The PDK used here is ASAP7 with modified .lib files: the timing, capacitance and power values were changed, while the .lef, .gds and wire RC files are unchanged. All results below are for the modified .lib, and differ from what the original PDK gives.

<file path="config.mk">
export PLATFORM = asap7
export DESIGN_NAME = bf_norm_div
export DESIGN_NICKNAME = d
export VERILOG_FILES = /design/src/rtl/bf_pkg.sv /design/src/rtl/bf_seq_div.sv /design/src/rtl/bf_norm_div.sv
export SDC_FILE = /design/constraint.sdc
export NUM_CORES = 1
export LEC_CHECK = 0
export BUFFER_PORTS_ARGS = -buffer_cell BUFx2_ASAP7_75t_R
export CORE_ASPECT_RATIO = 0.7
export CORE_UTILIZATION = 60
export CORNER = TC
export CTS_BUF_LIST = BUFx4_ASAP7_75t_R
export CTS_CLUSTER_DIAMETER = 8
export DETAILED_ROUTE_END_ITERATION = 10
export HOLD_SLACK_MARGIN = 5.0
export MAX_ROUTING_LAYER = M5
export PLACE_DENSITY = 0.87
export SLEW_MARGIN = 20
export SYNTH_ARGS = -nofsm -noshare
export SYNTH_HDL_FRONTEND = slang
export SYNTH_SLANG_ARGS = --single-unit
export TC_NLDM_LIB_FILES = /design/modified/asap7sc7p5t_AO_RVT_TT_nldm_211120.lib /design/modified/asap7sc7p5t_INVBUF_RVT_TT_nldm_220122.lib /design/modified/asap7sc7p5t_OA_RVT_TT_nldm_211120.lib /design/modified/asap7sc7p5t_SIMPLE_RVT_TT_nldm_211120.lib /design/modified/asap7sc7p5t_SEQ_RVT_TT_nldm_220123.lib
</file>
<file path="constraint.sdc">
# times in ps, capacitances in fF
create_clock -name clk -period 3140 [get_ports clk]
set_input_delay 314 -clock clk [delete_from_list [all_inputs] [get_ports clk]]
set_output_delay 314 -clock clk [all_outputs]
set_load 1 [all_outputs]
</file>
<file path="src/rtl/bf_pkg.sv">
// Shared definitions for the bilateral-filter normalisation stage.
//   TAPS/PW/WW/OW : window size and the widths of the product, weight and output beats
//   AW/SW         : widths of the product and weight accumulators
//   state_t       : handshake FSM states of bf_norm_div
package bf_pkg;

    localparam int TAPS = 121;  // beats per 11x11 window
    localparam int PW   = 22;   // product beat width
    localparam int WW   = 14;   // weight beat width
    localparam int OW   = 8;    // pixel width and number of divider iterations

    // Seven guard bits: 121 < 2^7, so a full window of maximum beats cannot overflow.
    localparam int AW = PW + 7;
    localparam int SW = WW + 7;
    localparam int CW = 7;

    localparam logic [CW-1:0] LAST_TAP = CW'(TAPS - 1);

    typedef enum logic [1:0] {
        ACC = 2'd0,
        DIV = 2'd1,
        OUT = 2'd2
    } state_t;

endpackage

</file>
<file path="src/rtl/bf_seq_div.sv">
// Serial restoring divider: one quotient bit per clock, MSB first.
//   clk, rst_n : clock and synchronous active-low reset
//   start      : one-cycle request; n and d are sampled this cycle and bit OW-1 resolves at its edge
//   n          : dividend (AW+1 bits), d : divisor (SW bits)
//   busy       : iterations 2..OW are in progress
//   done       : high in the cycle whose edge resolves the last bit; q is valid in that same cycle
//   q          : quotient, forced to 0 for d==0 and to all-ones when n >= d<<OW
// Latency is OW cycles from start whatever the operands, including the forced cases.
module bf_seq_div
    import bf_pkg::*;
(
    input  logic          clk,
    input  logic          rst_n,
    input  logic          start,
    input  logic [AW:0]   n,
    input  logic [SW-1:0] d,
    output logic          busy,
    output logic          done,
    output logic [OW-1:0] q
);

    logic [AW:0]   rem;
    logic [SW-1:0] dvs;
    logic [OW-1:0] quo;
    logic [2:0]    step;
    logic          frc;
    logic [OW-1:0] frc_val;

    logic [AW:0]   r_cur;
    logic [SW-1:0] d_cur;
    logic [OW-1:0] q_cur;
    logic [2:0]    k;
    logic [AW:0]   trial;
    logic          take;
    logic [AW:0]   r_nxt;
    logic [OW-1:0] q_nxt;
    logic          sat;

    // The start cycle works straight from the operands so that the whole
    // division fits in OW cycles with no separate load cycle.
    // NOTE: every always_comb output gets a default first so no path leaves it unassigned (no latch).
    always_comb begin
        r_cur = rem;
        d_cur = dvs;
        q_cur = quo;
        k     = step;
        if (start) begin
            r_cur = n;
            d_cur = d;
            q_cur = '0;
            k     = 3'(OW - 1);
        end
        trial = {{(AW + 1 - SW){1'b0}}, d_cur} << k;
        take  = (r_cur >= trial);
        r_nxt = take ? (r_cur - trial) : r_cur;
        q_nxt = q_cur;
        if (take) begin
            q_nxt[k] = 1'b1;
        end
    end

    // A quotient of OW+1 or more bits cannot be represented, so clamp it.
    assign sat  = (n >= ({{(AW + 1 - SW){1'b0}}, d} << OW));
    assign done = busy && (step == 3'd0);
    assign q    = frc ? frc_val : q_nxt;

    // NOTE: state updates use non-blocking assignments so every register sees pre-edge values.
    always_ff @(posedge clk) begin
        if (!rst_n) begin
            busy    <= 1'b0;
            rem     <= '0;
            dvs     <= '0;
            quo     <= '0;
            step    <= '0;
            frc     <= 1'b0;
            frc_val <= '0;
        end else if (start) begin
            busy    <= 1'b1;
            rem     <= r_nxt;
            dvs     <= d;
            quo     <= q_nxt;
            step    <= 3'(OW - 2);
            frc     <= (d == '0) || sat;
            frc_val <= (d == '0) ? '0 : '1;
        end else if (busy) begin
            rem  <= r_nxt;
            quo  <= q_nxt;
            step <= step - 3'd1;
            if (step == 3'd0) begin
                busy <= 1'b0;
            end
        end
    end

endmodule

</file>
<file path="src/rtl/bf_norm_div.sv">
// Normalisation stage of the bilateral filter.
// Accumulates TAPS (weight, product) beats, then divides sum(w*I) by sum(w)
// with round-half-up and saturation, and presents the pixel on a valid/ready output.
//   clk, rst_n          : clock and synchronous active-low reset
//   in_valid/in_ready   : input beat handshake; in_prod = w*I, in_wgt = w
//   out_valid/out_ready : output handshake; out_pixel held while stalled
//   busy                : high while dividing or holding a result
module bf_norm_div
    import bf_pkg::*;
(
    input  logic          clk,
    input  logic          rst_n,
    input  logic          in_valid,
    output logic          in_ready,
    input  logic [PW-1:0] in_prod,
    input  logic [WW-1:0] in_wgt,
    output logic          out_valid,
    input  logic          out_ready,
    output logic [OW-1:0] out_pixel,
    output logic          busy
);

    state_t        state;
    logic [AW-1:0] psum;
    logic [SW-1:0] wsum;
    logic [CW-1:0] cnt;

    logic [AW:0]   n_val;
    logic          div_start;
    logic          div_busy;
    logic          div_done;
    logic [OW-1:0] div_q;

    // Adding half the divisor turns the truncating divide into round-half-up.
    assign n_val     = {1'b0, psum} + {{(AW + 1 - SW){1'b0}}, wsum >> 1};
    assign div_start = (state == DIV) && !div_busy && !div_done;

    bf_seq_div u_div (
        .clk   (clk),
        .rst_n (rst_n),
        .start (div_start),
        .n     (n_val),
        .d     (wsum),
        .busy  (div_busy),
        .done  (div_done),
        .q     (div_q)
    );

    always_ff @(posedge clk) begin
        if (!rst_n) begin
            state     <= ACC;
            in_ready  <= 1'b1;
            out_valid <= 1'b0;
            out_pixel <= '0;
            busy      <= 1'b0;
            psum      <= '0;
            wsum      <= '0;
            cnt       <= '0;
        end else begin
            case (state)
                ACC: begin
                    if (in_valid && in_ready) begin
                        psum <= psum + {{(AW - PW){1'b0}}, in_prod};
                        wsum <= wsum + {{(SW - WW){1'b0}}, in_wgt};
                        if (cnt == LAST_TAP) begin
                            cnt      <= '0;
                            state    <= DIV;
                            in_ready <= 1'b0;
                            busy     <= 1'b1;
                        end else begin
                            cnt <= cnt + 1'b1;
                        end
                    end
                end
                DIV: begin
                    // The sums stay frozen here; the divider reads them on its start cycle.
                    if (div_done) begin
                        state     <= OUT;
                        out_valid <= 1'b1;
                        out_pixel <= div_q;
                    end
                end
                OUT: begin
                    if (out_ready) begin
                        state     <= ACC;
                        out_valid <= 1'b0;
                        in_ready  <= 1'b1;
                        busy      <= 1'b0;
                        psum      <= '0;
                        wsum      <= '0;
                    end
                end
                default: begin
                    state <= ACC;
                end
            endcase
        end
    end

endmodule

</file>
<file path="asap7_excerpts/config.mk">
# From asap7/config.mk (excerpt)
# The design's config.mk overrides what is set with ?=.
export DONT_USE_CELLS          = *x1p*_ASAP7* *xp*_ASAP7*
export DONT_USE_CELLS          += SDF* ICG*
export PLACE_DENSITY ?= 0.60
export MIN_ROUTING_LAYER       ?= M2
export MIN_CLK_ROUTING_LAYER   ?= M4
export MAX_ROUTING_LAYER       ?= M7
</file>
<file path="asap7_excerpts/tech.lef">
# From asap7/lef/asap7_tech_1x_201209.lef (excerpt)
LAYER M1
  TYPE ROUTING ;
  DIRECTION VERTICAL ;
  PITCH 0.036 ;
  WIDTH 0.018 ;
END M1
LAYER M2
  TYPE ROUTING ;
  DIRECTION HORIZONTAL ;
  WIDTH 0.018 ;
  PITCH 0.045 0.036 ;
END M2
LAYER M3
  TYPE ROUTING ;
  DIRECTION VERTICAL ;
  PITCH 0.036 ;
  WIDTH 0.018 ;
END M3
LAYER M4
  TYPE ROUTING ;
  DIRECTION HORIZONTAL ;
  PITCH 0.048 ;
  WIDTH 0.024 ;
END M4
LAYER M5
  TYPE ROUTING ;
  DIRECTION VERTICAL ;
  PITCH 0.048 ;
  WIDTH 0.024 ;
END M5
LAYER M6
  TYPE ROUTING ;
  DIRECTION HORIZONTAL ;
  PITCH 0.064 ;
  WIDTH 0.032 ;
END M6
LAYER M7
  TYPE ROUTING ;
  DIRECTION VERTICAL ;
  PITCH 0.064 ;
  WIDTH 0.032 ;
  TYPE ROUTING ;
  DIRECTION VERTICAL ;
END M7
# From asap7/lef/asap7sc7p5t_28_R_1x_220121a.lef (excerpt)
SITE asap7sc7p5t
  CLASS CORE ;
  SIZE 0.054 BY 0.270 ;
END asap7sc7p5t
</file>
<file path="asap7_excerpts/setRC.tcl">
# From asap7/setRC.tcl (excerpt)
# Resistance in kohm and capacitance in fF, per um of wire. Final timing uses extracted values instead.
set_layer_rc -layer M2 -resistance 4.62311E-02 -capacitance 1.84542E-01
set_layer_rc -layer M3 -resistance 3.63251E-02 -capacitance 1.53955E-01
set_layer_rc -layer M4 -resistance 2.03083E-02 -capacitance 1.89434E-01
set_layer_rc -layer M5 -resistance 1.93005E-02 -capacitance 1.71593E-01
set_layer_rc -layer M6 -resistance 1.18619E-02 -capacitance 1.76146E-01
set_layer_rc -layer M7 -resistance 1.25311E-02 -capacitance 1.47030E-01
set_wire_rc -signal -resistance 3.23151E-02 -capacitance 1.73323E-01
set_wire_rc -clock -resistance 5.13971E-02 -capacitance 1.44549E-01
</file>
<file path="asap7_excerpts/modified/cells.lib">
/* modified .lib (not the original values) */
/* Excerpt of the modified library that the flow read. It holds, for a selection of cell families,
   the type with the most instances after synthesis (run 1). It also covers part of the worst setup
   path after synthesis (run 1). Delay tables are given for some arcs of that path, cut to the rows
   and columns near its slews and loads. Where several tables fit an arc's edges, the slowest sets
   its delay; tables that set no delay on this path are left out. Further tables are examples, with
   their first few index points only. All files have the units and conditions of the first. Other
   cells, attributes and tables are omitted. */
/* /design/modified/asap7sc7p5t_AO_RVT_TT_nldm_211120.lib (modified) */
library (asap7sc7p5t_AO_RVT_TT_nldm_211120) {
  delay_model : table_lookup;
  capacitive_load_unit (1,ff);
  leakage_power_unit : "1pW";
  time_unit : "1ps";
  voltage_unit : "1V";
  nom_voltage : 0.7;
  lu_table_template (delay_template_7x7_x1) {
    variable_1 : input_net_transition;
    variable_2 : total_output_net_capacitance;
  }
  cell (AO21x1_ASAP7_75t_R) {
    area : 0.08748;
    leakage_power () {
      value : 86.1464;
    }
    pin (Y) {
      direction : output;
      function : "(A1 * A2) + (B)";
      max_capacitance : 46.08;
      timing () {
        related_pin : "A1";
        timing_sense : positive_unate;
        timing_type : combinational;
        cell_rise (delay_template_7x7_x1) {
          index_1 ("5, 10, 20, 40, 80");
          index_2 ("0.72, 1.44, 2.88");
          values ( \
            "22.0453, 26.3723, 34.2348", \
            "23.5102, 27.835, 35.6903", \
            "26.2009, 30.5303, 38.4016", \
            "30.4021, 34.8055, 42.8112", \
            "36.2478, 40.7832, 48.9133" \
          );
        }
      }
    }
    pin (A1) {
      direction : input;
      capacitance : 0.511543;
    }
    pin (A2) {
      direction : input;
      capacitance : 0.524418;
    }
    pin (B) {
      direction : input;
      capacitance : 0.525078;
    }
  }
}
/* /design/modified/asap7sc7p5t_INVBUF_RVT_TT_nldm_220122.lib (modified) */
library (asap7sc7p5t_INVBUF_RVT_TT_nldm_211120) {
  lu_table_template (delay_template_7x7_x1) {
    variable_1 : input_net_transition;
    variable_2 : total_output_net_capacitance;
  }
  cell (BUFx2_ASAP7_75t_R) {
    area : 0.0729;
    leakage_power () {
      value : 126.876;
    }
    pin (Y) {
      direction : output;
      function : "A";
      max_capacitance : 92.16;
    }
    pin (A) {
      direction : input;
      capacitance : 0.357967;
    }
  }
  cell (BUFx4f_ASAP7_75t_R) {
    area : 0.11664;
    pin (Y) {
      direction : output;
      function : "A";
      max_capacitance : 184.32;
      timing () {
        related_pin : "A";
        timing_sense : positive_unate;
        timing_type : combinational;
        cell_fall (delay_template_7x7_x1) {
          index_1 ("20, 40");
          index_2 ("5.76, 11.52, 23.04");
          values ( \
            "33.4636, 40.1816, 52.6228", \
            "41.6453, 48.4903, 61.0304" \
          );
        }
      }
    }
    pin (A) {
      direction : input;
      capacitance : 0.672807;
    }
  }
  cell (INVx1_ASAP7_75t_R) {
    area : 0.04374;
    leakage_power () {
      value : 33.2532;
    }
    pin (Y) {
      direction : output;
      function : "!A";
      max_capacitance : 46.08;
      timing () {
        related_pin : "A";
        timing_sense : negative_unate;
        timing_type : combinational;
        cell_fall (delay_template_7x7_x1) {
          index_1 ("10, 20, 40, 80");
          index_2 ("0.72, 1.44, 2.88");
          values ( \
            "9.17849, 12.0899, 17.6558", \
            "12.0263, 15.9154, 21.898", \
            "15.7901, 21.2089, 29.254", \
            "20.6554, 28.2243, 39.504" \
          );
        }
      }
    }
    pin (A) {
      direction : input;
      capacitance : 0.440149;
    }
  }
}
/* /design/modified/asap7sc7p5t_OA_RVT_TT_nldm_211120.lib (modified) */
library (asap7sc7p5t_OA_RVT_TT_nldm_211120) {
  lu_table_template (delay_template_7x7_x1) {
    variable_1 : input_net_transition;
    variable_2 : total_output_net_capacitance;
  }
  power_lut_template (power_template_7x7_x1) {
    variable_1 : input_transition_time;
    variable_2 : total_output_net_capacitance;
  }
  cell (OA211x2_ASAP7_75t_R) {
    area : 0.11664;
    pin (Y) {
      direction : output;
      function : "(A1 * B * C) + (A2 * B * C)";
      max_capacitance : 92.16;
      timing () {
        related_pin : "A1";
        timing_sense : positive_unate;
        timing_type : combinational;
        cell_rise (delay_template_7x7_x1) {
          index_1 ("5, 10, 20");
          index_2 ("1.44, 2.88");
          values ( \
            "42.9812, 49.8214", \
            "45.2833, 52.1321", \
            "50.34, 57.1641" \
          );
        }
      }
    }
    pin (A1) {
      direction : input;
      capacitance : 0.419759;
    }
    pin (A2) {
      direction : input;
      capacitance : 0.444541;
    }
    pin (B) {
      direction : input;
      capacitance : 0.338678;
    }
    pin (C) {
      direction : input;
      capacitance : 0.34783;
    }
  }
  cell (OA21x2_ASAP7_75t_R) {
    area : 0.10206;
    leakage_power () {
      value : 120.919;
    }
    pin (Y) {
      direction : output;
      function : "(A1 * B) + (A2 * B)";
      max_capacitance : 92.16;
      internal_power () {
        related_pin : "B";
        when : "(!A1 * A2)";
        rise_power (power_template_7x7_x1) {
          index_1 ("5, 10");
          index_2 ("1.44, 2.88, 5.76");
          values ( \
            "0.132157, 0.138543, 0.145023", \
            "0.129339, 0.135533, 0.142178" \
          );
        }
      }
    }
    pin (A1) {
      direction : input;
      capacitance : 0.477028;
    }
    pin (A2) {
      direction : input;
      capacitance : 0.503006;
    }
    pin (B) {
      direction : input;
      capacitance : 0.492482;
    }
  }
}
/* /design/modified/asap7sc7p5t_SIMPLE_RVT_TT_nldm_211120.lib (modified) */
library (asap7sc7p5t_SIMPLE_RVT_TT_nldm_211120) {
  lu_table_template (delay_template_7x7_x1) {
    variable_1 : input_net_transition;
    variable_2 : total_output_net_capacitance;
  }
  power_lut_template (power_template_7x7_x1) {
    variable_1 : input_transition_time;
    variable_2 : total_output_net_capacitance;
  }
  cell (AND2x2_ASAP7_75t_R) {
    area : 0.08748;
    leakage_power () {
      value : 106.348;
    }
    pin (Y) {
      direction : output;
      function : "(A * B)";
      max_capacitance : 92.16;
      timing () {
        related_pin : "A";
        timing_sense : positive_unate;
        timing_type : combinational;
        cell_rise (delay_template_7x7_x1) {
          index_1 ("5, 10, 20");
          index_2 ("1.44, 2.88, 5.76");
          values ( \
            "23.9384, 28.3526, 36.0218", \
            "25.4305, 29.8314, 37.5302", \
            "28.2745, 32.6678, 40.347" \
          );
        }
      }
    }
    pin (A) {
      direction : input;
      capacitance : 0.45916;
    }
    pin (B) {
      direction : input;
      capacitance : 0.500006;
    }
  }
  cell (MAJx2_ASAP7_75t_R) {
    area : 0.13122;
    leakage_power () {
      value : 121.917;
    }
    pin (Y) {
      direction : output;
      function : "(A * B) + (A * C) + (B * C)";
      max_capacitance : 92.16;
      timing () {
        related_pin : "A";
        timing_sense : positive_unate;
        timing_type : combinational;
        cell_rise (delay_template_7x7_x1) {
          index_1 ("5, 10");
          index_2 ("1.44, 2.88, 5.76");
          values ( \
            "24.8594, 29.2706, 36.7606", \
            "26.5516, 30.9541, 38.4436" \
          );
        }
      }
    }
    pin (A) {
      direction : input;
      capacitance : 0.585666;
    }
    pin (B) {
      direction : input;
      capacitance : 1.10516;
    }
    pin (C) {
      direction : input;
      capacitance : 0.93983;
    }
  }
  cell (NAND2x1_ASAP7_75t_R) {
    area : 0.08748;
    leakage_power () {
      value : 49.2672;
    }
    pin (Y) {
      direction : output;
      function : "(!A) + (!B)";
      max_capacitance : 46.08;
      timing () {
        related_pin : "B";
        timing_sense : negative_unate;
        timing_type : combinational;
        cell_rise (delay_template_7x7_x1) {
          index_1 ("20, 40");
          index_2 ("0.72, 1.44");
          values ( \
            "20.0957, 25.3376", \
            "26.8416, 33.9936" \
          );
        }
      }
    }
    pin (A) {
      direction : input;
      capacitance : 0.891165;
    }
    pin (B) {
      direction : input;
      capacitance : 0.891298;
    }
  }
  cell (NOR2x1_ASAP7_75t_R) {
    area : 0.08748;
    leakage_power () {
      value : 59.0852;
    }
    pin (Y) {
      direction : output;
      function : "(!A * !B)";
      max_capacitance : 46.08;
      timing () {
        related_pin : "A";
        timing_sense : negative_unate;
        timing_type : combinational;
        cell_fall (delay_template_7x7_x1) {
          index_1 ("10, 20, 40");
          index_2 ("0.72, 1.44");
          values ( \
            "21.7972, 26.9345", \
            "28.4149, 34.1677", \
            "37.6671, 45.739" \
          );
        }
      }
    }
    pin (A) {
      direction : input;
      capacitance : 0.831129;
    }
    pin (B) {
      direction : input;
      capacitance : 0.844259;
    }
  }
  cell (OR3x1_ASAP7_75t_R) {
    area : 0.08748;
    leakage_power () {
      value : 79.0292;
    }
    pin (Y) {
      direction : output;
      function : "(A) + (B) + (C)";
      max_capacitance : 46.08;
      timing () {
        related_pin : "B";
        timing_sense : positive_unate;
        timing_type : combinational;
        cell_fall (delay_template_7x7_x1) {
          index_1 ("20, 40, 80");
          index_2 ("1.44, 2.88, 5.76");
          values ( \
            "63.2324, 74.0923, 92.9312", \
            "71.5113, 82.4603, 101.361", \
            "84.1932, 95.5271, 114.987" \
          );
        }
      }
    }
    pin (A) {
      direction : input;
      capacitance : 0.526443;
    }
    pin (B) {
      direction : input;
      capacitance : 0.492225;
    }
    pin (C) {
      direction : input;
      capacitance : 0.49248;
    }
  }
  cell (XNOR2x2_ASAP7_75t_R) {
    area : 0.16038;
    leakage_power () {
      value : 175.037;
    }
    pin (Y) {
      direction : output;
      function : "(A * B) + (!A * !B)";
      max_capacitance : 92.16;
      timing () {
        related_pin : "B";
        timing_sense : negative_unate;
        timing_type : combinational;
        when : "!A";
        cell_rise (delay_template_7x7_x1) {
          index_1 ("20, 40, 80");
          index_2 ("1.44, 2.88");
          values ( \
            "60.5361, 66.6507", \
            "69.6876, 75.7967", \
            "82.3363, 88.459" \
          );
        }
      }
      internal_power () {
        related_pin : "B";
        when : "!A";
        rise_power (power_template_7x7_x1) {
          index_1 ("5, 10, 20");
          index_2 ("1.44, 2.88");
          values ( \
            "0.337887, 0.343295", \
            "0.335155, 0.340339", \
            "0.331132, 0.336316" \
          );
        }
      }
    }
    pin (A) {
      direction : input;
      capacitance : 0.661405;
    }
    pin (B) {
      direction : input;
      capacitance : 0.639437;
    }
  }
}
/* /design/modified/asap7sc7p5t_SEQ_RVT_TT_nldm_220123.lib (modified) */
library (asap7sc7p5t_SEQ_RVT_TT_nldm_220123) {
  lu_table_template (delay_template_7x7) {
    variable_1 : input_net_transition;
    variable_2 : total_output_net_capacitance;
  }
  power_lut_template (passive_power_template_7x1) {
    variable_1 : input_transition_time;
  }
  cell (DFFHQNx1_ASAP7_75t_R) {
    area : 0.2916;
    leakage_power () {
      value : 197.574;
    }
    pin (QN) {
      direction : output;
      function : "IQN";
      max_capacitance : 46.08;
      timing () {
        related_pin : "CLK";
        timing_sense : non_unate;
        timing_type : rising_edge;
        cell_rise (delay_template_7x7) {
          index_1 ("5, 10");
          index_2 ("0.72, 1.44");
          values ( \
            "97.0532, 107.14", \
            "100.625, 110.724" \
          );
        }
      }
    }
    pin (CLK) {
      direction : input;
      capacitance : 0.408273;
      internal_power () {
        when : "(!D * !QN)";
        fall_power (passive_power_template_7x1) {
          index_1 ("5, 10, 20");
          values ( \
            "0.447593, 0.444916, 0.440315" \
          );
        }
      }
    }
    pin (D) {
      direction : input;
      capacitance : 0.480587;
    }
    ff (IQN,IQNN) {
      clocked_on : "CLK";
      next_state : "!D";
    }
  }
}
</file>
Results with the modified .lib:
### Cells and area after synthesis (run 1), for the excerpt's cell types

Instances and area
* INVx1: count 150, area 6.561 um^2
* BUFx2: count 143, area 10.425 um^2
* DFFHQNx1: count 135, area 39.366 um^2
* OA21x2: count 120, area 12.247 um^2
* AND2x2: count 108, area 9.448 um^2
* NOR2x1: count 108, area 9.448 um^2
* NAND2x1: count 104, area 9.098 um^2
* XNOR2x2: count 101, area 16.198 um^2
* AO21x1: count 99, area 8.661 um^2
* OA211x2: count 66, area 7.698 um^2
* MAJx2: count 58, area 7.611 um^2
* OR3x1: count 55, area 4.811 um^2
* BUFx4f: count 6, area 0.700 um^2
* other types (36): count 619, area 80.496 um^2
* all cells: count 1872, area 222.768 um^2

### Slew, load and delay along the worst setup path after synthesis (run 1)

Ideal clock, no wire load.

* path kind: flip-flop to flip-flop
* launch clock arrival: 0.0 ps

Arcs
* DFFHQNx1: arc CLK -> QN, edge in and out rise -> rise, input transition 0.0 ps, output load 0.67 fF, cell delay 92.8 ps, arrival at the output 92.8 ps
* BUFx4f: arc A -> Y, edge in and out rise -> rise, input transition 36.1 ps, output load 6.53 fF, cell delay 38.4 ps, arrival at the output 131.2 ps
* INVx1: arc A -> Y, edge in and out rise -> fall, input transition 24.5 ps, output load 2.39 fF, cell delay 21.3 ps, arrival at the output 152.5 ps
* OR3x1: arc B -> Y, edge in and out fall -> fall, input transition 25.1 ps, output load 2.42 fF, cell delay 72.8 ps, arrival at the output 225.3 ps
* BUFx3: arc A -> Y, edge in and out fall -> fall, input transition 42.7 ps, output load 6.08 fF, cell delay 45.7 ps, arrival at the output 271.0 ps
* BUFx3: arc A -> Y, edge in and out fall -> fall, input transition 24.6 ps, output load 6.40 fF, cell delay 38.9 ps, arrival at the output 309.9 ps
* BUFx4f: arc A -> Y, edge in and out fall -> fall, input transition 24.6 ps, output load 6.41 fF, cell delay 36.1 ps, arrival at the output 346.0 ps
* BUFx3: arc A -> Y, edge in and out fall -> fall, input transition 20.2 ps, output load 7.19 fF, cell delay 38.2 ps, arrival at the output 384.2 ps
* BUFx2: arc A -> Y, edge in and out fall -> fall, input transition 26.7 ps, output load 4.91 fF, cell delay 42.2 ps, arrival at the output 426.4 ps
* NAND2x1: arc B -> Y, edge in and out fall -> rise, input transition 27.3 ps, output load 0.49 fF, cell delay 20.7 ps, arrival at the output 447.1 ps
* OA21x2: arc B -> Y, edge in and out rise -> rise, input transition 33.7 ps, output load 1.29 fF, cell delay 45.6 ps, arrival at the output 492.7 ps
* NOR2x1: arc A -> Y, edge in and out rise -> fall, input transition 19.9 ps, output load 0.94 fF, cell delay 30.2 ps, arrival at the output 522.9 ps
* [4 not listed]
* INVx1: arc A -> Y, edge in and out fall -> rise, input transition 29.7 ps, output load 1.99 fF, cell delay 24.3 ps, arrival at the output 643.0 ps
* OA31x2: arc A1 -> Y, edge in and out rise -> rise, input transition 29.4 ps, output load 0.91 fF, cell delay 55.8 ps, arrival at the output 698.8 ps
* OA31x2: arc A3 -> Y, edge in and out rise -> rise, input transition 19.3 ps, output load 1.15 fF, cell delay 46.9 ps, arrival at the output 745.7 ps
* AO21x1: arc A1 -> Y, edge in and out rise -> rise, input transition 20.6 ps, output load 2.36 fF, cell delay 35.7 ps, arrival at the output 781.3 ps
* AO211x2: arc A1 -> Y, edge in and out rise -> rise, input transition 32.5 ps, output load 1.68 fF, cell delay 47.5 ps, arrival at the output 828.8 ps
* AO21x1: arc A1 -> Y, edge in and out rise -> rise, input transition 18.9 ps, output load 1.64 fF, cell delay 31.3 ps, arrival at the output 860.2 ps
* AO221x1: arc B1 -> Y, edge in and out rise -> rise, input transition 24.6 ps, output load 3.67 fF, cell delay 55.6 ps, arrival at the output 915.8 ps
* NAND3x1: arc C -> Y, edge in and out rise -> fall, input transition 49.9 ps, output load 0.44 fF, cell delay 21.0 ps, arrival at the output 936.8 ps
* OA211x2: arc A2 -> Y, edge in and out fall -> fall, input transition 24.6 ps, output load 0.57 fF, cell delay 57.7 ps, arrival at the output 994.4 ps
* XNOR2x2: arc B -> Y, edge in and out fall -> rise, input transition 20.8 ps, output load 0.42 fF, cell delay 56.5 ps, arrival at the output 1051.0 ps
* OA211x2: arc A1 -> Y, edge in and out rise -> rise, input transition 15.5 ps, output load 0.36 fF, cell delay 42.9 ps, arrival at the output 1093.9 ps
* BUFx2: arc A -> Y, edge in and out rise -> rise, input transition 16.1 ps, output load 0.48 fF, cell delay 24.2 ps, arrival at the output 1118.0 ps

* arrival: 1118.0 ps
* data required time: 3102.8 ps
* setup slack: 1984.8 ps

Results with the modified .lib:
==> results of run 1 <==
==> power by group <==
part / total [uW] / switching, uW / internal (uW)
Clock: 29.7 / 19.3 / 10.3
Sequential: 45.6 / 4.32 / 41.2
Combinational: 36.3 / 17.4 / 18.8
==> cell usage after synthesis (all sizes together), types with 49 or more instances <==
| library cell | count |
|---|---|
| BUF | 185 |
| INV | 150 |
| DFFHQN | 135 |
| OA21 | 120 |
| XNOR2 | 110 |
| AND2 | 109 |
| NOR2 | 109 |
| NAND2 | 105 |
| AO21 | 101 |
| AND3 | 72 |
| OA211 | 66 |
| AND4 | 63 |
| MAJ | 58 |
| OR3 | 56 |
| OR2 | 51 |
| XOR2 | 49 |
==> final cells by class <==
type / instances / area [sq um] / share of cell area, %
tap: 118 / 3.44 / 1.55
multi-input combinational: 1402 / 162 / 73.0
clock buffer: 17 / 1.74 / 0.782
inverter: 150 / 6.56 / 2.96
sequential: 135 / 39.4 / 17.8
timing repair buffer: 73 / 7.29 / 3.29
clock inverter: 15 / 1.46 / 0.657
==> path summary, 6_finish.rpt <==
path / end / cells after the start / slack [ps]
setup / recovery: u_div.rem[27] / 16 / 1686
hold reg to reg: u_div.rem[18] / 2 / 113
setup reg to reg: u_div.rem[27] / 16 / 1686
hold / removal: u_div.rem[18] / 2 / 113
==> layout by cell type (no fill, tap or decap), types with 58 or more instances in the layout <==
cell / synthesis / layout
INVx1_ASAP7_75t_R: 150 / 151
AO21x1_ASAP7_75t_R: 99 / 99
AND3x1_ASAP7_75t_R: 72 / 72
AND2x2_ASAP7_75t_R: 108 / 108
XNOR2x2_ASAP7_75t_R: 101 / 101
AND4x1_ASAP7_75t_R: 63 / 63
OA21x2_ASAP7_75t_R: 120 / 120
DFFHQNx1_ASAP7_75t_R: 135 / 133
NAND2x1_ASAP7_75t_R: 104 / 104
NOR2x1_ASAP7_75t_R: 108 / 108
MAJx2_ASAP7_75t_R: 58 / 58
OA211x2_ASAP7_75t_R: 66 / 66
==> worst max-delay path, delay by kind of cell (launching register included) <==
| family | cells | cell delay [ps] |
|---|---|---|
| AO/OA/AOI/OAI | 8 | 483 |
| XOR/XNOR | 1 | 84 |
| buffers and inverters | 3 | 251 |
| flip-flops | 1 | 228 |
| AND/OR/NAND/NOR | 4 | 337 |
==> cell families (layout without fill, tap and decap cells) <==
family	count (synthesis)	after routing	share of synthesized area [%]
AND/OR/NAND/NOR	640	640	26.7
flip-flops	135	135	17.7
XOR/XNOR	159	159	11.5
buffers and inverters	335	255	9.61
adder cells (fa/ha/maj)	65	65	4.06
AO/OA/AOI/OAI	538	538	30.5
==> per-layer routing <==
| metal | vias up | track usage (%) |
|---|---|---|
| M1 | 6391 | - |
| M6 | 0 | - |
| M7 | - | - |
| M5 | 0 | 1.88 |
| M2 | 9304 | 33.7 |
| M3 | 1479 | 25.8 |
| M4 | 103 | 4.10 |
==> state kept, by name, indices dropped and copies added, names as in the netlist <==
| signal | flops |
|---|---|
| busy | 1 |
| u_div.frc_val | 1 |
| u_div.dvs | 21 |
| u_div.rem | 30 |
| psum | 29 |
| in_ready | 1 |
| cnt | 7 |
| u_div.frc | 1 |
| out_valid | 1 |
| state | 2 |
| u_div.step | 3 |
| wsum | 21 |
| u_div.quo | 8 |
| out_pixel | 8 |
| u_div.busy | 1 |
==> stage by stage <==
step	utilization, %	worst slack (ps)	total power, uW	hold slack (ps)
3_3_place_gp	59.4	1677	82.0	112
3_5_place_dp	59.4	1636	82.8	114
4_1_cts	60.3	1630	110	114
6_report	60.5	1686	112	113
5_1_grt	60.5	1673	114	117
2_1_floorplan	-	1985	78.3	104
==> metrics.cfg, run 1 <==
[timing]
setup-violations-final=0
timing_max_transition_violations_final=0
post-route-min-period_ps=1454
setup_tns_ps=0
finalHoldViolCount=0
grt_setup_unrepaired=false
slew_headroom_pct=24.1
skew_ps=7.40
worst_max_slew_pin_slew_ps=243
timing.final.crit_share_pct=46.3
timing.fmax_mhz=688

[cts]
post-cts-setup-buffers=0
total_number_of_h_tree_levels=4
cts_made_buffers=17
cts_buffer_depth=2
clk-insertion-delay-late_ps=102
tritoncts_num_sinks=135
cts_root_buffer=BUFx4_ASAP7_75t_R
post_cts_resize_count=0
cts_tree=done
hold_buffers=0
cts.reportedPaths.clkPinSlew_ps=32

[drt]
route.final.wire_length_mm=5.06
drt-vias-per-instance=9.05
m3_wirelength_mm=2.34
detail_route.wl_per_cell_um=2.65
highest-signal-layer=M5
detailedRoute.firstIterationViolations=524
final_antenna_net_count=0
via_count=17300
wirelength_m2_mm=1.84
drt_pre_antenna_iters=4
wl_m4_um=801
drc=0

[placed_design]
detailedPlacementHpwl_mm=3.83
post_dp_cell_area_sq_um=218
routability_cong=0.728
place.port_buffers=50
dpl.cell_count=1874

[yosys]
yosys_register_bits=135
netlist-cell-type-count=49
post_synth_inst_count=1872
post_synth.cell_area_avg_sq_um=0.119
postSynth.topFlopCell=DFFHQNx1_ASAP7_75t_R
ys_top_cells_by_area=DFFHQNx1_ASAP7_75t_R (18%), XNOR2x2_ASAP7_75t_R (7.3%), OA21x2_ASAP7_75t_R (5.5%)
synth_top_cell_area_share_pct=17.7
synth_async_sr_flop_share_pct=0
yosysSeqAreaShare_pct=17.7
post_synth_instance_area_sq_um=223
syn_nets=1919
yosys.area.top_type=DFFHQNx1_ASAP7_75t_R
total_of_warnings_raised_by_yosys=1

[floorplan]
placement_rows=59
die_width_um=25.0
overall_die_area_sq_um=454
number_of_i_o_pins=51
die_y_um=18.1
start_util_pct=60.8
coreArea_sq_um=366

[worst_setup_path]
arrival_ps=1529
worstReg2RegStart=state[1]
cpPeakStageDelay_ps=228
critPathSlowestCell=DFFHQNx2_ASAP7_75t_R
critical_path.most_common_cell=OA211x2_ASAP7_75t_R
endpoint_kind=flip-flop
worstSetupStartpoint=state[1]
critPathRequiredTime_ps=3215
crit_chain=INVx1 > OR3x1 > BUFx6f > NAND2x1 > OA211x2 > AOI21x1 > XNOR2x2 > OR2x2 > AO211x2 > AOI211x1 > OA21x2 > OAI21x1 > NAND2x2 > BUFx12f > OA31x2 > OA211x2
worstSetupStartpointType=flip-flop
timing.critical_path.fanout_max=104
timing.setup.critical_path_class=flip-flop to flip-flop

[worst_hold_path]
worst_hold_startpoint=u_div.rem[18]
min_path_type=flip-flop to flip-flop

[power_and_ir_drop]
power_density_mw_per_mm2=503
vdd_ir_drop_max_uv=278
leakage_uw=0.170

[layout]
final_cell_area_sq_um=222
final.fill_count=1767
fraction_of_layout_instances_using_a_drive_strength_above_1_pct=40.6
area_growth_pct=-0.406
stdcell_count=1910
finalNetCount=1826
diodes=0

[grt]
grt_util_all_layers_pct=17.5
pin_count_of_the_biggest_net_entering_global_routing=105
first_global_vias=15300
grt-ovfl-total=0
grt_first_pass_wirelength_mm=7.84

[run]
cap_viol_max_count=0

[outcome]
outcome=completed

No activity file was read; power rests on OpenSTA's default activity.
==> run 2, diff against run 1 <==
--- a/config.mk
+++ b/config.mk
@@ -5,6 +5,7 @@
 export SDC_FILE = /design/constraint.sdc
 export NUM_CORES = 1
 export LEC_CHECK = 0
+export ABC_AREA = 1
 export BUFFER_PORTS_ARGS = -buffer_cell BUFx2_ASAP7_75t_R
 export CORE_ASPECT_RATIO = 0.7
 export CORE_UTILIZATION = 60
==> constraint.sdc (replaced) <==
# times in ps, capacitances in fF
create_clock -name clk -period 1390 [get_ports clk]
set_input_delay 139 -clock clk [delete_from_list [all_inputs] [get_ports clk]]
set_output_delay 139 -clock clk [all_outputs]
set_load 1 [all_outputs]
Results with the modified .lib:
==> run 2 against run 1 <==
  * Area after synthesis grew 8.6%
  * Critical path type unchanged
  * Combinational power rose to 2.6 times the previous value
  * Sequential power increased by 120%
  * Die area up 7.8%
  * Non-clock buffer count fell by 8
  * Largest cell class unchanged
  * Largest power group unchanged
  * Clock skew grew 2.6 ps
  * Worst setup slack got worse by 1500 ps
  * Power rose by 140%
  * Count of clock-buffer cells in the layout did not move
==> metrics.cfg, run 2 <==
[drt]
detailedRoute.firstIterationViolations=374
drc=0
final_antenna_net_count=0
drt_pre_antenna_iters=4
detail_route.wl_per_cell_um=2.30
via_count=19600
drt-vias-per-instance=7.94
route.final.wire_length_mm=5.67

[yosys]
synth_top_cell_area_share_pct=16.9
syn_nets=2395
post_synth.cell_area_avg_sq_um=0.103
synth_async_sr_flop_share_pct=0
yosysSeqAreaShare_pct=16.3
netlist-cell-type-count=44
ys_top_cells_by_area=AOI21x1_ASAP7_75t_R (17%), DFFHQNx1_ASAP7_75t_R (16%), NAND2x1_ASAP7_75t_R (10%)
yosys_register_bits=135
yosys-top-cells-count=INVx1_ASAP7_75t_R (398), AOI21x1_ASAP7_75t_R (351), NAND2x1_ASAP7_75t_R (290), AND2x2_ASAP7_75t_R (212), OAI21x1_ASAP7_75t_R (178)
post_synth_instance_area_sq_um=242
post_synth_inst_count=2348
postSynth.topFlopCell=DFFHQNx1_ASAP7_75t_R
total_of_warnings_raised_by_yosys=1
most_used_standard_cell_by_instance_count_after_synthesis=INVx1_ASAP7_75t_R
yosys.area.top_type=AOI21x1_ASAP7_75t_R

[power_and_ir_drop]
leakage_uw=0.184
vdd_ir_drop_max_uv=535
power_density_mw_per_mm2=1090

[layout]
registers.top_by_ff_count=u_div.rem
largest_register_ff_count=30
final_cell_area_sq_um=248
largest_registers=u_div.rem (30), psum (29)
finalNetCount=2381
area_growth_pct=2.52
final.fill_count=1922
final_common_cell=INVx1_ASAP7_75t_R
final_cell_mix=INVx1_ASAP7_75t_R (397), AOI21x1_ASAP7_75t_R (351), NAND2x1_ASAP7_75t_R (290)
fraction_of_layout_instances_using_a_drive_strength_above_1_pct=21.4
diodes=0

[run]
cap_viol_max_count=0

[worst_setup_path]
endpoint_kind=flip-flop
cpPeakStageDelay_ps=184
arrival_ps=1310
worstReg2RegStart=state[1]
flop_to_flop_setup_slack_ps=184
critPathRequiredTime_ps=1494
worstSetupStartpointType=flip-flop
timing.setup.critical_path_class=flip-flop to flip-flop
worstReg2RegEnd=u_div.rem[21]
r2r_worst_path_depth=18
crit_chain=AND3x4 > INVx3 > AO21x1 > AO21x1 > NAND2x1 > AO21x1 > AND2x2 > INVx1 > OAI21x1 > AOI22x1 > AOI21x1 > INVx1 > AO21x1 > INVx1 > NAND2x2 > OAI21x1 > AOI21x1 > INVx1
critPathSlowestCell=DFFHQNx1_ASAP7_75t_R
timing.critical_path.fanout_max=51

[cts]
clk-insertion-delay-late_ps=105
post-cts-setup-buffers=0
cts_buffer_depth=2
tritoncts_num_sinks=135
total_number_of_h_tree_levels=4
cts_made_buffers=17
cts_root_buffer=BUFx4_ASAP7_75t_R
hold_buffers=0
cts.reportedPaths.clkPinSlew_ps=34
post_cts_resize_count=0
cts_tree=done

[grt]
grtUsagem4_pct=5.21
groute.layer.m2.usage_pct=34.3
gr-usage-m3_pct=27.6
gr-max-usage-layer=M2
grt_util_all_layers_pct=18.4
grt_first_pass_wirelength_mm=8.87
first_global_vias=17700
grt-ovfl-total=0
pin_count_of_the_biggest_net_entering_global_routing=66

[timing]
setup_tns_ps=0
timing_max_transition_violations_final=0
post-route-min-period_ps=1206
setup-violations-final=0
slew_headroom_pct=23.6
finalHoldViolCount=0
timing.fmax_mhz=829
worst_max_slew_pin_slew_ps=244
skew_ps=10.0
timing.final.crit_share_pct=86.7
grt_setup_unrepaired=false

[worst_hold_path]
hold_path_cells=2
worst_hold_startpoint=out_ready
min_path_type=input pin to flip-flop
whs_endpoint=in_ready

[outcome]
outcome=completed

[floorplan]
overall_die_area_sq_um=489
die_y_um=18.8
placement_rows=61
number_of_i_o_pins=51
start_util_pct=61.3
die_width_um=26.0
coreArea_sq_um=395

[placed_design]
routability_cong=0.715
post_dp_cell_area_sq_um=243
place.port_buffers=50
detailedPlacementHpwl_mm=4.56

[run 2: worst max-delay path by stage]
| stage | startpoint | to | slack, ps | depth (start not counted) |
|---|---|---|---|---|
| global route | wsum[1] | u_div.rem[21] | 144 | 23 |
| floorplan | state[0] | u_div.rem[13] | 316 | 26 |
| global placement | state[1] | u_div.rem[2] | 142 | 17 |
| finish | state[1] | u_div.rem[21] | 184 | 18 |
| detailed placement | state[1] | u_div.rem[2] | 111 | 17 |
| CTS | state[1] | u_div.rem[2] | 106 | 18 |
[run 2: cell type report]
| class | instances | area (sq um) | area share [%] |
|---|---|---|---|
| clock inverters | 15 | 3.22 | 1.30 |
| inverters | 437 | 19.9 | 8.04 |
| clock buffers | 17 | 1.74 | 0.699 |
| repair buffers | 65 | 5.83 | 2.35 |
| well taps | 122 | 3.56 | 1.43 |
| multi-input cells | 1678 | 174 | 70.3 |
| flip-flops and latches | 135 | 39.4 | 15.9 |
[run 2: routing by layer]
layer	vias to the layer above	routed length [um]	share of wire, %
M6	0	0	0
M2	10400	1960	35
M7	-	0	0
M5	0	72	1.3
M1	7552	-	-
M4	119	982	17
M3	1541	2650	47
[run 2: power breakdown]
group          leakage (uW)  total, uW  switching, uW  internal (uW)
Combinational         0.155       92.8           52.8           39.9
Clock               0.00351       78.1           51.1           27.0
Sequential           0.0256       99.0           5.84           93.1
[run 2: kinds of logic after synthesis]
logic type               Yosys count  share of synthesized area [%]
adder cells (fa/ha/maj)           23                           1.46
buffers and inverters            535                           11.7
XOR/XNOR                          55                           3.66
AO/OA/AOI/OAI                    777                           36.3
flip-flops                       135                           16.3
AND/OR/NAND/NOR                  823                           30.7
[run 2: critical path: cells and delay by family (launching register included)]
kind / cells / cell delay [ps]
AO/OA/AOI/OAI: 9 / 365
flip-flops: 1 / 184
buffers and inverters: 5 / 265
AND/OR/NAND/NOR: 4 / 353
[run 2: per-stage QoR]
stage	util (%)	power [uW]	hold slack, ps	cells	setup slack (ps)
2_1_floorplan	-	183	114	2348	316
3_3_place_gp	61.5	192	119	2435	142
3_5_place_dp	61.5	194	119	2435	111
4_1_cts	62.8	268	54.3	2467	106
5_1_grt	62.8	277	50.1	2469	144
6_report	62.8	270	56.8	2469	184
==> run 3, diff against run 2 <==
--- a/config.mk
+++ b/config.mk
@@ -5,7 +5,7 @@
 export SDC_FILE = /design/constraint.sdc
 export NUM_CORES = 1
 export LEC_CHECK = 0
-export ABC_AREA = 1
+export ABC_AREA = 0
 export BUFFER_PORTS_ARGS = -buffer_cell BUFx2_ASAP7_75t_R
 export CORE_ASPECT_RATIO = 0.7
 export CORE_UTILIZATION = 60
@@ -16,7 +16,7 @@
 export HOLD_SLACK_MARGIN = 5.0
 export MAX_ROUTING_LAYER = M5
 export PLACE_DENSITY = 0.87
-export SLEW_MARGIN = 20
+export SLEW_MARGIN = 40
 export SYNTH_ARGS = -nofsm -noshare
 export SYNTH_HDL_FRONTEND = slang
 export SYNTH_SLANG_ARGS = --single-unit
Results with the modified .lib:
==> run 3 against run 2 <==
  * Sequential share of layout area up 1.6 points
  * Combinational power down 7.8%
  * Critical path depth down 1
  * Final cell count down 21%
  * Non-clock buffer count up 39
  * Power down 3.7%
  * Die area down 7.2%
  * Clock power down 6.1%
  * Sequential power about the same
  * Hold slack better by 11 ps
  * Critical path type unchanged
  * Worst setup slack worse by 81 ps
  * Global-route usage down 0.71 points
==> metrics.cfg, run 3 (synthesis gave the netlist of run 1 again) <==
[worst_setup_path]
critPathSlowestCell=DFFHQNx1_ASAP7_75t_R
crit_chain=NOR2x1 > FAx1 > OA21x2 > OAI22x1 > AO211x2 > OA21x2 > OR4x1 > OA211x2 > XOR2x2 > AND4x1 > AND4x1 > OA21x2 > OAI21x1 > NAND2x2 > BUFx6f > OR2x2 > AO32x1
arrival_ps=1362
r2r_worst_path_depth=17
worstReg2RegStart=wsum[1]
critPathTopFamily=compound AO/OA/AOI/OAI gates
flop_to_flop_setup_slack_ps=104
worstSetupStartpointType=flip-flop
timing.critical_path.fanout_max=29
critPathRequiredTime_ps=1466
timing.setup.critical_path_class=flip-flop to flip-flop
cp.buffers_inverters=1
endpoint_kind=flip-flop
critical_path.most_common_cell=OA21x2_ASAP7_75t_R
worstReg2RegEnd=u_div.rem[1]
cpPeakStageDelay_ps=189

[power_and_ir_drop]
power.net_switching_uw=97.2
leakage_uw=0.177
switching_share_pct=37.4
power.internal_uw=162
seq_power_share_pct=38.8
vdd_ir_drop_max_uv=500
p_comb_share_pct=32.9
clockPowerShare_pct=28.2
power_density_mw_per_mm2=1150
post-layout-total-power_uw=260

[timing]
timing.fmax_mhz=777
post-route-min-period_ps=1286
hold_ws_ps=68.1
timing.final.crit_share_pct=92.6
finalHoldViolCount=0
worst_max_slew_pin_slew_ps=186
timing_max_transition_violations_final=0
setup_tns_ps=0
grt_setup_unrepaired=false
skew_ps=7.79
setup-violations-final=0
slew_headroom_pct=41.9

[cts]
hold_buffers=0
post_cts_resize_count=0
cts_tree=done
total_number_of_h_tree_levels=4
cts_made_buffers=17
post-cts-setup-buffers=0
tritoncts_num_sinks=135
clk-insertion-delay-late_ps=102
cts.reportedPaths.clkPinSlew_ps=36
cts_root_buffer=BUFx4_ASAP7_75t_R
cts_buffer_depth=2

[drt]
drt-vias-per-instance=9.06
via_count=17600
final_antenna_net_count=0
detail_route.wl_per_cell_um=2.67
route.final.wire_length_mm=5.18
drt_pre_antenna_iters=4
drc=0
detailedRoute.firstIterationViolations=522

[layout]
diodes=0
area_growth_pct=1.54
post-route-util_pct=61.7
finalNetCount=1857
final_cell_mix=INVx1_ASAP7_75t_R (150), DFFHQNx1_ASAP7_75t_R (128), OA21x2_ASAP7_75t_R (120)
largest_register_ff_count=30
registers.top_by_ff_count=u_div.rem
fraction_of_layout_instances_using_a_drive_strength_above_1_pct=42.0
final_common_cell=INVx1_ASAP7_75t_R
largest_registers=u_div.rem (30), psum (29)

[worst_hold_path]
min_path_type=input pin to flip-flop
worst_hold_startpoint=out_ready
hold_path_cells=3
whs_endpoint=state[1]

[grt]
pin_count_of_the_biggest_net_entering_global_routing=91
grt_first_pass_wirelength_mm=7.92
first_global_vias=15200
grt_util_all_layers_pct=17.7
grt-ovfl-total=0

[floorplan]
coreArea_sq_um=366
die_y_um=18.1
start_util_pct=60.8
die_width_um=25.0
overall_die_area_sq_um=454
number_of_i_o_pins=51
placement_rows=59

[placed_design]
place.port_buffers=50
detailedPlacementHpwl_mm=3.91
routability_cong=0.716

[run]
cap_viol_max_count=0

[outcome]
outcome=completed

==> run 3: power by group through the flow <==
stage	Sequential, uW	Combinational, uW	Clock (uW)
finish	101	85.6	73.3
detailed placement	105	82.8	0
floorplan	98.5	78.1	0
CTS	101	83.2	73.0
global route	101	88.3	77.3
global placement	106	79.6	0
==> run 3: layout make-up <==
| type | count | area [sq um] |
|---|---|---|
| fill | 1711 | 140 |
| inverter | 150 | 6.56 |
| multi-input combinational | 1402 | 162 |
| clock buffer | 17 | 1.74 |
| sequential | 135 | 39.5 |
| timing repair buffer | 104 | 10.7 |
| tap | 118 | 3.44 |
| clock inverter | 15 | 2.30 |
==> run 3: tightest hold or removal path, stage by stage <==
cell and delay (ps):
BUFx2_ASAP7_75t_R 20, OR3x1_ASAP7_75t_R 32, AOI21x1_ASAP7_75t_R 16
==> run 3: worst max-delay path by stage <==
| stage | start | endpoint | cells after the start |
|---|---|---|---|
| after floorplan | state[1] | u_div.rem[27] | 27 |
| after global placement | wsum[1] | u_div.rem[1] | 17 |
| after detailed placement | wsum[1] | u_div.rem[1] | 17 |
| after CTS | wsum[1] | u_div.rem[1] | 17 |
| after global routing | wsum[1] | u_div.rem[1] | 17 |
| final | wsum[1] | u_div.rem[1] | 17 |
==> run 3: metrics by stage <==
step / std cells / area [sq um] / setup slack (ps)
CTS: 1930 / 225 / 134
global placement: 1884 / 219 / 167
detailed placement: 1898 / 221 / 136
finish: 1941 / 226 / 104
floorplan: 1872 / 223 / 235
global route: 1941 / 226 / 69.5
==> run 3: routing by layer <==
layer | global-route usage (%) | wire length (um) | part of all wire (%) | vias up
M1 | - | - | - | 6450
M2 | 33.7 | 1840 | 36 | 9417
M3 | 26.3 | 2410 | 46 | 1613
M4 | 4.11 | 861 | 17 | 99
M5 | 2.12 | 74 | 1.4 | 0
M6 | - | 0 | 0 | 0
M7 | - | 0 | 0 | -
